--- config.mk ---
export PLATFORM = asap7
export DESIGN_NAME = enum_seq_satcnt
export DESIGN_NICKNAME = d
export VERILOG_FILES = /design/src/rtl/enum_seq_satcnt.sv
export SDC_FILE = /design/constraint.sdc
export NUM_CORES = 1
export LEC_CHECK = 0
export BUFFER_PORTS_ARGS = -buffer_cell BUFx2_ASAP7_75t_R
export CORE_AREA = 1 1 5.1 5.3
export CORNER = BC
export CTS_BUF_LIST = BUFx16f_ASAP7_75t_R
export DETAILED_ROUTE_END_ITERATION = 12
export DIE_AREA = 0 0 6.1 6.3
export PLACE_DENSITY_LB_ADDON = 0.05
export SLEW_MARGIN = 20
export SYNTH_ARGS = -nofsm -noshare
export SYNTH_HDL_FRONTEND = slang
export SYNTH_SLANG_ARGS = --single-unit
--- constraint.sdc ---
# times in ps, capacitances in fF
create_clock -name clk -period 196 [get_ports clk]
set_input_delay 29.4 -clock clk [delete_from_list [all_inputs] [get_ports clk]]
set_output_delay 29.4 -clock clk [all_outputs]
set_load 2 [all_outputs]
--- src/rtl/enum_seq_satcnt.sv ---
// 8-bit saturating event counter; a clear in the same cycle as an increment
// leaves the count at one so a fresh error is never lost.
module enum_seq_satcnt (
    input  logic       clk,
    input  logic       rst_n,
    input  logic       inc,
    input  logic       clr,
    output logic [7:0] count
);

    always_ff @(posedge clk or negedge rst_n) begin
        if (!rst_n) begin
            count <= 8'h00;
        end else if (clr) begin
            count <= inc ? 8'h01 : 8'h00;
        end else if (inc && (count != 8'hFF)) begin
            count <= count + 8'h01;
        end
    end

endmodule

# == Word level (Yosys, flattened, before mapping) ==
# Index checks and enable logic that the tools add are counted.
# word_totals
reg_bits,8
output_inout_bits,8
# op_classes
n_addsub,1
eq_ne,1
n_mux,3
reduce_logical,2
# ops
cell,n
2-to-1 mux 8 bit,2
adder 8 x 1 -> 8 bit (second input constant),1
!= test 8 bit (second input constant),1
nonzero test 2 bit,1
logical AND 1 bit,1
2-to-1 mux 1 bit,1

# == Longest topological paths before layout ==
# depth
word_depth,4
mapped_depth,4

# == Worst setup path before layout ==
# No wires, ideal clock.
# synth_path
kind,reg2reg
from,reg count[0]
to,reg count[1]
setup_time_ps,14.7
arrival_ps,146.3
required_ps,181.3
slack_ps,35.0
path_stages_with_launch,5
path_cell_list,DFFASRHQNx1 -> OR4x2 -> OA211x2 -> OR3x1 -> INVx1
# synth_between
elab_chain_len,3
elab_cells_between_ends,6
# synth_rtl
element,line,source
"start, declared",8,output logic [7:0] count
"start signal, assigned",15,count <= inc ? 8'h01 : 8'h00;
"start signal, assigned",17,count <= count + 8'h01;
adder 8 x 1 -> 8 bit or != test 8 bit (tied branches),"17, 16",
2-to-1 mux 8 bit or logical AND 1 bit (tied branches),16,end else if (inc && (count != 8'hFF)) begin
2-to-1 mux 8 bit or nonzero test 2 bit (tied branches),--,
# Several ways; a longest one is shown, not always the timed one. The select of a mux whose other input is x is not followed.
# A chain may end at the register's enable or synchronous reset.

# == Worst setup path after layout ==
# Same ends and word-level chain as after synthesis.

==> metrics.txt <==
hold violation total from the final report 0; minimum clock period 167 ps; RSZ-0062 raised after global routing no; crit end category register; Clock Skew around 0.83 ps; mean post-synth cell area 0.134 um2; share of cells above drive strength 1 38.0%; Post-CTS Setup Inserts 0; first-pass GRT wire length 208 um; Max rail drop VDD 9.33 mV; synth unique cells 20; Slew Viols, Final 0; die area between 30 and 40 um2; Ports 12; wirelength, routed 124 um; routed len/inst 1.23 um; port buffer count 11; latest clock arrival within the worst-skew pair 27 ps; DRT iter0 DRCs 9; die height 6.30 um; Diodes inserted 0; reg2reg path depth 4; status finished clean; relative slew slack 88.2%; critical path arrival 180 ps; Largest regs count (8); CTS root buf BUFx16f; CTS tree done; cts repair resizes 0; achievable frequency 5980 MHz; Critical Path Sink count[1]; vias per cell 4.70; CTS buffer count 3; total chip power about 230 uW; Synth Instances 49; critical path startpoint count[0]; Post-DRT Antenna Nets 0; CP Max Fanout 8; Seq pwr share 18.2%; most frequent cells in the layout 11 x INVx1, 11 x BUFx2, 8 x DFFASRHQNx1, 8 x TIEHIx1; Worst R2R Setup Slack 29 ps; DP HPWL 95.6 um; Initial Util between 30% and 40%; Area Overhead vs Synth 46.3%; Min-Delay Path Class in2async; P_int 187 uW; register with the most flip-flops count; #FFs+latches synth 8; final worst-path cycle share between 80 and 90%; FF-to-FF Start count[0]; # H-tree levels 1; Placement Rows 15; critical path required time 209 ps; Max-Cap Viols 0; combinational power share 7.6%; max reg flops 8; switch share about a fifth; gr usage total 4.72%; final setup margin 28.8 ps; Synth Warn # 1; PD cells 24400 nW/um2; LEAKAGE 5.09 nW; gpl congestion roughly 0.50; clock power share 74.2%; vias in the first global route 457; Post-CTS Hold Buffers 0; largest net degree at the start of global routing 9; # DRC 0; end of the worst register-to-register path count[1]; Worst-Margin Slew 37.7 ps; Fillers 90; Final Core Density 58.4%; Clock transition at path regs 6 ps; die width a little over 6 um; mapped cell area between 6 and 7 um2; grt total ovfl 0; drt pass-1 iters 2; core area 16.4 um2; nets 77; total number of vias 475; Psw roughly 47 uW; setup_tns 0 ps; critical path type reg2reg; clock tree sinks 8; sequential area share after synthesis between 40 and 50%; Startpoint Class register; CTS Buffer Depth 2; dpl ws 30.1 ps; final setup violation count 0
[worst max-delay path, stage by stage, from the launching register on]
cell and delay, ps:
DFFASRHQNx1 51, OR4x2 45, OA211x2 29, OR3x1 21, INVx1 6
[stage by stage]
stage          area [um2]  hold WS (ps)  cells
2_1_floorplan        6.85          12.5     56
3_3_place_gp         8.62          34.6     98
3_5_place_dp         8.62          34.5     98
4_1_cts              9.58          3.41    101
5_1_grt              9.58          2.92    101
6_report             9.58          3.16    101
[layout make-up]
class / instances / area (um2) / area share, %
tie: 8 / 0.350 / 3.65
sequential: 8 / 3.03 / 31.7
clock buffer: 3 / 0.962 / 10.0
tap: 30 / 0.875 / 9.13
multi-input combinational: 29 / 2.99 / 31.2
inverter: 11 / 0.481 / 5.02
timing repair buffer: 12 / 0.889 / 9.28
[power groups by stage]
stage / Combinational (mW) / Clock [mW] / Sequential (mW)
global placement: 0.0180 / 0 / 0.0429
CTS: 0.0181 / 0.174 / 0.0425
floorplan: 0.0118 / 0 / 0.0426
global route: 0.0189 / 0.177 / 0.0426
finish: 0.0179 / 0.173 / 0.0425
detailed placement: 0.0180 / 0 / 0.0429
[how the worst min path moves through the flow]
stage,cells past startpoint,startpoint,slack [ps],to
floorplan,0,rst_n,12,count[0]
global placement,1,rst_n,35,count[5]
detailed placement,1,rst_n,35,count[5]
CTS,1,rst_n,3,count[5]
global route,1,rst_n,3,count[4]
finish,1,rst_n,3,count[4]
[cell usage after synthesis]
| library cell | n | area [um2] |
|---|---|---|
| NAND2x1 | 3 | 0.262 |
| NOR2x1 | 1 | 0.0875 |
| AND3x1 | 2 | 0.175 |
| OR3x1 | 3 | 0.262 |
| AND3x2 | 1 | 0.102 |
| AOI21x1 | 1 | 0.117 |
| OR2x6 | 1 | 0.175 |
| OA21x2 | 2 | 0.204 |
| TIEHIx1 | 1 | 0.0437 |
| OA211x2 | 2 | 0.233 |
| OR2x2 | 2 | 0.175 |
| OR4x1 | 3 | 0.306 |
| INVx1 | 11 | 0.481 |
| AND2x2 | 2 | 0.175 |
| DFFASRHQNx1 | 8 | 3.03 |
| AO21x1 | 1 | 0.0875 |
| XNOR2x1 | 1 | 0.175 |
| OAI21x1 | 2 | 0.233 |
| OR4x2 | 1 | 0.117 |
| OR3x2 | 1 | 0.102 |
[cell families after synthesis]
kind of cell              Yosys count  share of synthesized area [%]
xor gates and xnor gates            1                           2.67
DFF                                 8                           46.3
AOI/OAI and AO/OA                   8                           13.4
buffers and inverters              11                           7.35
and+or+nand+nor                    20                           29.6
other                               1                          0.668
[routing by layer]
layer / vias up / GRT usage, % / routed length, um
M1: 194 / - / -
M2: 252 / 9.13 / 47
M3: 17 / 8.30 / 60
M4: 12 / 2.87 / 8
M5: 0 / 3.26 / 7
M6: 0 / 0 / 0
M7: - / 0 / 0
No activity file was read; power rests on OpenSTA's default activity.
